[config.mk]
export PLATFORM = ihp-sg13g2
export DESIGN_NAME = spim_trace_buffer
export DESIGN_NICKNAME = d
export VERILOG_FILES = /design/src/rtl/spim_trace_pkg.sv /design/src/rtl/spim_trace_fifo.sv /design/src/rtl/spim_trace_buffer.sv
export SDC_FILE = /design/constraint.sdc
export NUM_CORES = 2
export LEC_CHECK = 0
export BUFFER_PORTS_ARGS = -buffer_cell sg13g2_buf_2
export CORE_MARGIN = 22
export CORE_UTILIZATION = 40
export CTS_CLUSTER_DIAMETER = 100
export CTS_CLUSTER_SIZE = 6
export DETAILED_ROUTE_END_ITERATION = 7
export SYNTH_ARGS = -nofsm -noshare
export SYNTH_HDL_FRONTEND = slang
export SYNTH_SLANG_ARGS = --single-unit
[constraint.sdc]
create_clock -name clk -period 2 [get_ports clk]
set_input_delay 0.2 -clock clk [delete_from_list [all_inputs] [get_ports clk]]
set_output_delay 0.2 -clock clk [all_outputs]
set_load 0.02 [all_outputs]
[src/rtl/spim_trace_pkg.sv]
// Shared widths, filter encodings and the packed trace record for the SPIM trace buffer.
package spim_trace_pkg;

  localparam int PC_W   = 10;
  localparam int WORD_W = 32;
  localparam int FLAG_W = 4;

  localparam logic [1:0] FILT_ALL  = 2'b00;
  localparam logic [1:0] FILT_MEMW = 2'b01;
  localparam logic [1:0] FILT_BR   = 2'b10;
  localparam logic [1:0] FILT_REGW = 2'b11;

  localparam int FLAG_TAKEN = 3;
  localparam int FLAG_BR    = 2;
  localparam int FLAG_MEMW  = 1;
  localparam int FLAG_REGW  = 0;

  // Timestamp, when built in, is prepended above this record in the FIFO word.
  typedef struct packed {
    logic [PC_W-1:0]   pc;
    logic [WORD_W-1:0] instr;
    logic [WORD_W-1:0] data;
    logic [FLAG_W-1:0] flags;
  } trace_rec_t;

  localparam int REC_W = $bits(trace_rec_t);

endpackage

[src/rtl/spim_trace_fifo.sv]
// Generic synchronous FIFO with a registered head word; fill counts every stored entry,
// including the one currently presented on rdata.
module spim_trace_fifo #(
  parameter int WIDTH = 8,
  parameter int DEPTH = 16
) (
  input  logic                       clk,
  input  logic                       reset,
  input  logic                       clear,
  input  logic                       push,
  input  logic [WIDTH-1:0]           wdata,
  input  logic                       pop,
  output logic [WIDTH-1:0]           rdata,
  output logic                       full,
  output logic                       empty,
  output logic [$clog2(DEPTH):0]     fill
);

  localparam int AW = $clog2(DEPTH);
  localparam int FW = AW + 1;

  logic [WIDTH-1:0] mem [DEPTH];
  logic [AW-1:0]    wr_ptr, rd_ptr, wr_next, rd_next;
  logic [FW-1:0]    cnt, cnt_next;
  logic [WIDTH-1:0] head_q, head_next;
  logic             do_push, do_pop;

  assign empty   = (cnt == '0);
  assign full    = (cnt == FW'(DEPTH));
  assign do_pop  = pop & ~empty;
  assign do_push = push & (~full | do_pop);

  assign rdata = head_q;
  assign fill  = cnt;

  always_comb begin
    wr_next  = wr_ptr + AW'(do_push);
    rd_next  = rd_ptr + AW'(do_pop);
    cnt_next = cnt + FW'(do_push) - FW'(do_pop);
    // A sole entry written this cycle is not in mem yet, so forward it into the head register.
    if (cnt_next == '0)
      head_next = '0;
    else if (do_push && (rd_next == wr_ptr))
      head_next = wdata;
    else
      head_next = mem[rd_next];
  end

  always_ff @(posedge clk) begin
    if (!reset || clear) begin
      wr_ptr <= '0;
      rd_ptr <= '0;
      cnt    <= '0;
      head_q <= '0;
    end else begin
      wr_ptr <= wr_next;
      rd_ptr <= rd_next;
      cnt    <= cnt_next;
      head_q <= head_next;
    end
  end

  always_ff @(posedge clk) begin
    if (reset && !clear && do_push)
      mem[wr_ptr] <= wdata;
  end

endmodule

[src/rtl/spim_trace_buffer.sv]
// Filtered retire-trace capture with valid/ready drain and saturating drop accounting.
// Optional macro TRACE_TIMESTAMP_EN adds a free-running timestamp stored with each record.
module spim_trace_buffer
  import spim_trace_pkg::*;
#(
  parameter int DEPTH  = 16,
  parameter int DROP_W = 16,
  parameter int TS_W   = 24
) (
  input  logic                       clk,
  input  logic                       reset,
  input  logic                       retire_valid,
  input  logic [PC_W-1:0]            pc_in,
  input  logic [WORD_W-1:0]          instruction_in,
  input  logic [WORD_W-1:0]          alu_result_in,
  input  logic [WORD_W-1:0]          store_data_in,
  input  logic                       branch_in,
  input  logic                       zero_in,
  input  logic                       memwrite_in,
  input  logic                       regwrite_in,
  input  logic                       trace_en,
  input  logic [1:0]                 filt_mode,
  input  logic                       clear,
  output logic                       out_valid,
  input  logic                       out_ready,
  output logic [PC_W-1:0]            out_pc,
  output logic [WORD_W-1:0]          out_instr,
  output logic [WORD_W-1:0]          out_data,
  output logic [FLAG_W-1:0]          out_flags,
  output logic [TS_W-1:0]            out_ts,
  output logic [$clog2(DEPTH):0]     fill,
  output logic                       overflow,
  output logic [DROP_W-1:0]          drop_count
);

`ifdef TRACE_TIMESTAMP_EN
  localparam int FIFO_W = REC_W + TS_W;
`else
  localparam int FIFO_W = REC_W;
`endif

  logic             taken, match, push_req, pop, full, empty;
  trace_rec_t       rec, head_rec;
  logic [FIFO_W-1:0] wdata, head;

  assign taken = branch_in & zero_in;

  always_comb begin
    match = 1'b0;
    case (filt_mode)
      FILT_ALL:  match = 1'b1;
      FILT_MEMW: match = memwrite_in;
      FILT_BR:   match = taken;
      FILT_REGW: match = regwrite_in;
      default:   match = 1'b0;
    endcase
  end

  assign push_req = retire_valid & trace_en & match;
  assign pop      = out_valid & out_ready;

  always_comb begin
    rec                   = '0;
    rec.pc                = pc_in;
    rec.instr             = instruction_in;
    rec.data              = memwrite_in ? store_data_in : alu_result_in;
    rec.flags[FLAG_TAKEN] = taken;
    rec.flags[FLAG_BR]    = branch_in;
    rec.flags[FLAG_MEMW]  = memwrite_in;
    rec.flags[FLAG_REGW]  = regwrite_in;
  end

`ifdef TRACE_TIMESTAMP_EN
  logic [TS_W-1:0] ts_q;

  // Only reset touches the timestamp; clear leaves it running.
  always_ff @(posedge clk) begin
    if (!reset)
      ts_q <= '0;
    else
      ts_q <= ts_q + 1'b1;
  end

  assign wdata  = {ts_q, rec};
  assign out_ts = head[REC_W +: TS_W];
`else
  assign wdata  = rec;
  assign out_ts = '0;
`endif

  spim_trace_fifo #(
    .WIDTH (FIFO_W),
    .DEPTH (DEPTH)
  ) u_fifo (
    .clk   (clk),
    .reset (reset),
    .clear (clear),
    .push  (push_req),
    .wdata (wdata),
    .pop   (pop),
    .rdata (head),
    .full  (full),
    .empty (empty),
    .fill  (fill)
  );

  assign head_rec  = trace_rec_t'(head[REC_W-1:0]);
  assign out_valid = ~empty;
  assign out_pc    = head_rec.pc;
  assign out_instr = head_rec.instr;
  assign out_data  = head_rec.data;
  assign out_flags = head_rec.flags;

  always_ff @(posedge clk) begin
    if (!reset || clear) begin
      overflow   <= 1'b0;
      drop_count <= '0;
    end else if (push_req && full && !pop) begin
      overflow <= 1'b1;
      if (drop_count != '1)
        drop_count <= drop_count + 1'b1;
    end
  end

endmodule

# Yosys cells after proc, flatten, opt, wreduce, memory -nomap -nowiden
# Memory sizes are Yosys's and may differ from the RTL's. A register that Yosys moved wholly into a read port is not among the register bits.
# Cells that the tools add are included.
# Widths: inputs -> output; s select.
[word_totals]
ff_bits = 30
ram_bits = 1248
input_bits = 118
elab_cells = 42
mem_count = 1
[classes]
addsub = 5
eq_ne = 5
n_mux = 4
n_bitwise = 9
reduce_logical = 13
[memory_table]
columns = ["name", "depth", "word_bits", "rd", "rd_ports_with_merged_regs", "wr", "line_no", "source"]
rows = [
  ["u_fifo.mem", 16, 78, 1, 1, 1, "spim_trace_fifo.sv:22", "logic [WIDTH-1:0] mem [DEPTH];"],
]
[ops]
columns = ["operator", "count"]
rows = [
  ["$mux 32", 1],
  ["$add 16x1->16 const B", 1],
  ["$ne 16x16->1 const B", 1],
  ["$logic_not 5->1", 2],
  ["$add 4x1->4", 2],
  ["$and 1x1->1", 6],
  ["$add 5x1->5", 1],
  ["$eq 5x5->1 const B", 1],
  ["$sub 5x1->5", 1],
  ["$eq 2x2->1 const B", 2],
  ["$logic_and 1x1->1", 4],
  ["$pmux 1 s4", 1],
  ["$logic_not 1->1", 3],
  ["$eq 2x1->1 const B", 1],
  ["$logic_not 2->1", 1],
  ["$mux 1", 2],
  ["$not 1->1", 2],
  ["$reduce_and 2->1", 1],
  ["$reduce_or 2->1", 1],
  ["$logic_or 1x1->1", 1],
  ["$or 1x1->1", 1],
]

# Depth between registers and ports, before layout
[logic_depth]
ltp_word = 10
ltp_mapped = 17
depth_no_buf = 9

# By module
# From an unflattened synthesis, not the netlist that was laid out.
[hier_totals]
hier_cells = 6848
hier_area_um2 = 130290.8
[modules_own_cells]
columns = ["module", "instances", "cells_per_inst", "area_per_inst_um2"]
rows = [
  ["spim_trace_fifo", 1, 6662, 127571.0],
  ["spim_trace_buffer", 1, 186, 2719.8],
]

# Least setup slack after synthesis
# OpenSTA, ideal clock, no wires.
[synth_path]
path_kind = "register to register"
startpoint = "register u_fifo.cnt[1] (netlist: u_fifo.fill[1])"
endpoint = "register u_fifo.head_q[51] (netlist: u_fifo.rdata[51]) (read register of u_fifo.mem)"
arrival_ps = 1729
t_required_ps = 1864
path_slack_ps = 135
path_stages_with_launch = 13
n_path_buf = 6
cell_sequence = "dfrbpq_1 -> buf_8 -> nor4_2 -> buf_8 -> a21oi_2 -> buf_8 -> xnor2_1 -> buf_8 -> buf_4 -> buf_2 -> mux4_1 -> a221oi_1 -> a221oi_1"
[synth_via]
elab_chain_len = 10
elab_cells_between_ends = 13
[synth_rtl]
columns = ["item", "line_no", "source"]
rows = [
  ["from (decl)", "spim_trace_fifo.sv:24", "logic [FW-1:0] cnt, cnt_next;"],
  ["from (signal assigned)", "spim_trace_fifo.sv:58", "cnt <= cnt_next;"],
  ["$logic_not 5->1", "spim_trace_fifo.sv:28", "assign empty = (cnt == '0);"],
  ["$not 1->1", "spim_trace_fifo.sv:30, spim_trace_buffer.sv:108", ""],
  ["$and 1x1->1", "spim_trace_buffer.sv:60", "assign pop = out_valid & out_ready;"],
  ["$and 1x1->1", "spim_trace_fifo.sv:30", "assign do_pop = pop & ~empty;"],
  ["$or 1x1->1", "spim_trace_fifo.sv:31", "assign do_push = push & (~full | do_pop);"],
  ["$and 1x1->1", "spim_trace_fifo.sv:31", ""],
  ["$add 5x1->5", "spim_trace_fifo.sv:39", "cnt_next = cnt + FW'(do_push) - FW'(do_pop);"],
  ["$sub 5x1->5", "spim_trace_fifo.sv:39", ""],
  ["$logic_not 5->1", "spim_trace_fifo.sv:41", "if (cnt_next == '0)"],
  ["$reduce_or 2->1 (no line)", "n/a", ""],
  ["to (decl)", "spim_trace_fifo.sv:25", "logic [WIDTH-1:0] head_q, head_next;"],
]
# Parallel ways exist; a longest one is shown, timed or not.
# A chain may end at the register's enable or synchronous reset.

# Final worst setup path
[layout_path]
startpoint = "register u_fifo.cnt[1] (netlist: u_fifo.fill[1])"
endpoint = "register u_fifo.head_q[7] (netlist: u_fifo.rdata[7]) (read register of u_fifo.mem)"
# The elaborated chain is that of the path after synthesis.

==> key figures <==
Detailed routing
  – Routed Antenna Nets: 0
  – Wire length per cell: 32.20 um
  – Final Routed Wirelength: 277,500 um
  – TritonRoute pass-1 iters: 5
  – # DRC: 0
  – Initial drt markers: 2,529
  – Vias per cell: 5.920
  – DR vias: 51,020

Logic synthesis
  – Post-synth top area cell: dfrbpq_1
  – Syn. warnings: 1
  – Simple-Gate Fraction of Synth Area: 11.67%
  – Area share of the largest cell type after synthesis: 53.51%
  – Post-synth cell types: 44
  – Multiplexer area fraction after synthesis: 16.57%
  – FF+latch count, synth: 1,356
  – Post-Synthesis Cell Area: 124,100 um2
  – Count leader, synth: dfrbpq_1
  – Avg Cell Area, Syn: 20.29 um2
  – Largest family of logic cells by synthesized area: multiplexers
  – XOR/XNOR Fraction of Synth Area: 0.3625%
  – Synth Instances: 6,118
  – Synth cell count leaders: dfrbpq_1, mux2_1, nand2_1
  – Post-synthesis compound-gate area fraction: 9.496%
  – Largest cells by area after synthesis: dfrbpq_1, mux2_1, o21ai_1, nand2_1, buf_8
  – Main synth FF type: dfrbpq_1
  – Post-synthesis sequential area ratio: 53.51%

STA
  – Hold Slack: 0.1337 ns
  – PnR worst setup slack: -0.09034 ns
  – Fmax achieved: 478.4 MHz
  – Final setup vio count: 66
  – Final number of hold-violating endpoints: 0
  – Setup TNS: -2.840 ns
  – Unrepaired setup endpoints after global routing: true
  – Max_slew headroom: 77.49%
  – Slew Viols, Final: 0
  – Period utilization: 104.5%
  – Max-fanout violation count: 1
  – Slew @ Worst Pin: 0.5644 ns
  – Clock skew: 0.01572 ns
  – Final min period: 2.090 ns

Floorplan
  – Initial Util: 40.12%
  – Die Footprint: 361,300 um2
  – # rows: 147
  – Core area: 309,400 um2
  – Die Wd: 601.1 um
  – Die Y: 601.1 um
  – TAP cells: 0
  – I/O pins: 243

Global routing
  – Vias in the first global route: 52,910
  – Antenna violations before repair: 5
  – Largest net degree at the start of global routing: 17
  – GRT Total Usage: 9.640%
  – First-pass GRT wire length: 409,800 um
  – Total grt overflow: 0

Run status
  – Status: complete, but fails checks
  – Failing checks: fanout limit, setup timing

Setup path
  – Critical path's largest stage delay: 0.30 ns
  – Crit end category: flop
  – Worst path arrival time: 2.33 ns
  – Reg-to-Reg Start: u_fifo.fill[1]
  – Critical R2R Capture: u_fifo.rdata[7]
  – Worst path slowest cell: or4_1
  – Worst Setup SP: u_fifo.fill[1]
  – CP Cell Sequence: or4_1 -> o21ai_1 -> buf_4 -> buf_8 -> buf_16 -> buf_16 -> buf_8 -> buf_8 -> mux2_1 -> o21ai_1 -> nor4_2 -> a221oi_1 -> a221oi_1
  – Crit path capture: u_fifo.rdata[7]
  – Critical Path Source Type: flop
  – Reg2Reg Depth: 13
  – Most used cell, CP: buf_8
  – Critical Path RT: 2.24 ns
  – Crit Path Class: reg -> reg
  – Crit-path max FO: 6
  – R2R Setup Slk: -0.09 ns

Layout
  – Layout area overhead: 30.78%
  – Design Area, Final: 162,300 um2
  – Layout Nets: 8,706
  – Layout cell share with drive strength beyond 1: 16.91%
  – # diodes: 0

Power and ir drop
  – Pwr/cell area: 464.3 nW/um2
  – Largest vdd supply drop: 0.02670 V
  – Leak Pwr: 10,610 nW
  – Pwr Total: 75.38 mW

Clock tree
  – Worst-Skew Late Latency: 0.44 ns
  – H-tree level count: 6
  – Clock-pin slew on the worst setup and hold paths: 0.02 ns
  – CTS sink cnt: 1,356
  – CTS tree: built
  – CTS max path bufs: 4
  – Root buffer cell: buf_16
  – Cts bufs inserted: 308

Hold path
  – Min-Delay Path Class: in -> reg
  – Hold path depth: 4

Placed design
  – Routability cong.: 0.4863
  – Port Buffer Count: 218
  – Place WS: -0.8249 ns
  – Cell Area, Placed: 141,900 um2
  – Hpwl dp: 211,700 um

Flow run
  – Max cap viols: 0
[cell families (layout without fill, tap and decap cells)]
kind of cell,after synthesis,after routing
other,2,1380
flip-flops,1356,1356
AND/OR/NAND/NOR,1748,1748
multiplexers,1018,1018
XOR/XNOR,31,31
buffers and inverters,778,1900
AO/OA/AOI/OAI,1185,1185
[routing by layer]
layer   global-route usage [%]  vias up  share of wire [%]  wire length (um)
Metal1                       -    26240                  -                 -
Metal2                   23.58    23700                 54            148700
Metal3                   15.48     1074                 43            120600
Metal4                  0.2704        8                2.9              8029
Metal5                       0        -              0.029                80
[worst min-delay path by stage]
stage	endpoint	slack, ns	startpoint
6_report	u_fifo.mem[5][11]	0.13	alu_result_in[7]
5_1_grt	u_fifo.mem[5][11]	0.01	alu_result_in[7]
4_1_cts	u_fifo.mem[0][26]	0.02	alu_result_in[22]
3_5_place_dp	u_fifo.mem[7][68]	0.28	u_fifo.mem[7][68]
3_3_place_gp	u_fifo.mem[2][13]	0.27	u_fifo.mem[2][13]
2_1_floorplan	u_fifo.mem[4][0]	0.26	u_fifo.mem[4][0]
[per-stage QoR]
step | cells | util (%)
2_1_floorplan | 7496 | -
3_3_place_gp | 8126 | 45.86
3_5_place_dp | 8132 | 45.88
4_1_cts | 8595 | 52.14
5_1_grt | 8618 | 52.47
6_report | 8618 | 52.47
[sequential cells by signal, indices dropped and copies added (netlist names)]
signal	count
u_fifo.rdata	78
u_fifo.wr_ptr	4
u_fifo.mem	1248
u_fifo.rd_ptr	4
drop_count	16
u_fifo.fill	5
overflow	1
[where the power goes]
part	switching, mW	internal (mW)
clock	10.1	24.5
combinational	1.71	1.42
sequential	0.193	37.5
total	12.0	63.4
[area by class of cell]
| cell class | instances | area, um2 |
|---|---|---|
| Sequential cell | 1356 | 66440 |
| Fill cell | 16100 | 147100 |
| Inverter | 54 | 301.2 |
| Clock inverter | 3 | 21.77 |
| Timing Repair Buffer | 1506 | 22240 |
| Clock buffer | 337 | 15290 |
| Multi-Input combinational cell | 3982 | 48040 |
| Tie cell | 1380 | 10020 |
[worst max-delay path: cells and delay by family (launching register included)]
kind	cells	cell delay [ns]
muxes	1	0.10
buffers and inverters	6	0.53
and+or+nand+nor	2	0.47
AOI/OAI and AO/OA	4	0.61
DFF	1	0.19
[cells in the final DEF, fill, tap and decap left out, types with 23 or more instances in the layout]
cell type | netlist | routed
tiehi | 1 | 1356
dfrbpq_1 | 1356 | 1352
mux2_1 | 913 | 912
nand2_1 | 714 | 706
o21ai_1 | 623 | 623
buf_1 | 285 | 496
nor2_1 | 488 | 470
buf_16 | 15 | 442
buf_2 | 80 | 411
a21oi_1 | 357 | 350
buf_8 | 180 | 319
a221oi_1 | 179 | 179
nand3_1 | 144 | 144
buf_4 | 164 | 131
and2_1 | 116 | 116
mux4_1 | 105 | 105
or4_1 | 61 | 61
inv_1 | 52 | 54
nor4_2 | 3 | 50
dlygate4sd3_1 | 0 | 44
nor3_2 | 21 | 35
nor2_2 | 14 | 32
tielo | 1 | 24
nand2b_1 | 24 | 23
[what timing repair did]
action,in CTS,in global routing
resized for setup,286,112
endpoints found under the hold margin,188,2
setup buffers,89,36
hold buffers,43,1
setup endpoints to repair,87,457
pin swaps,151,118
Power figures use the tool's default switching activity.
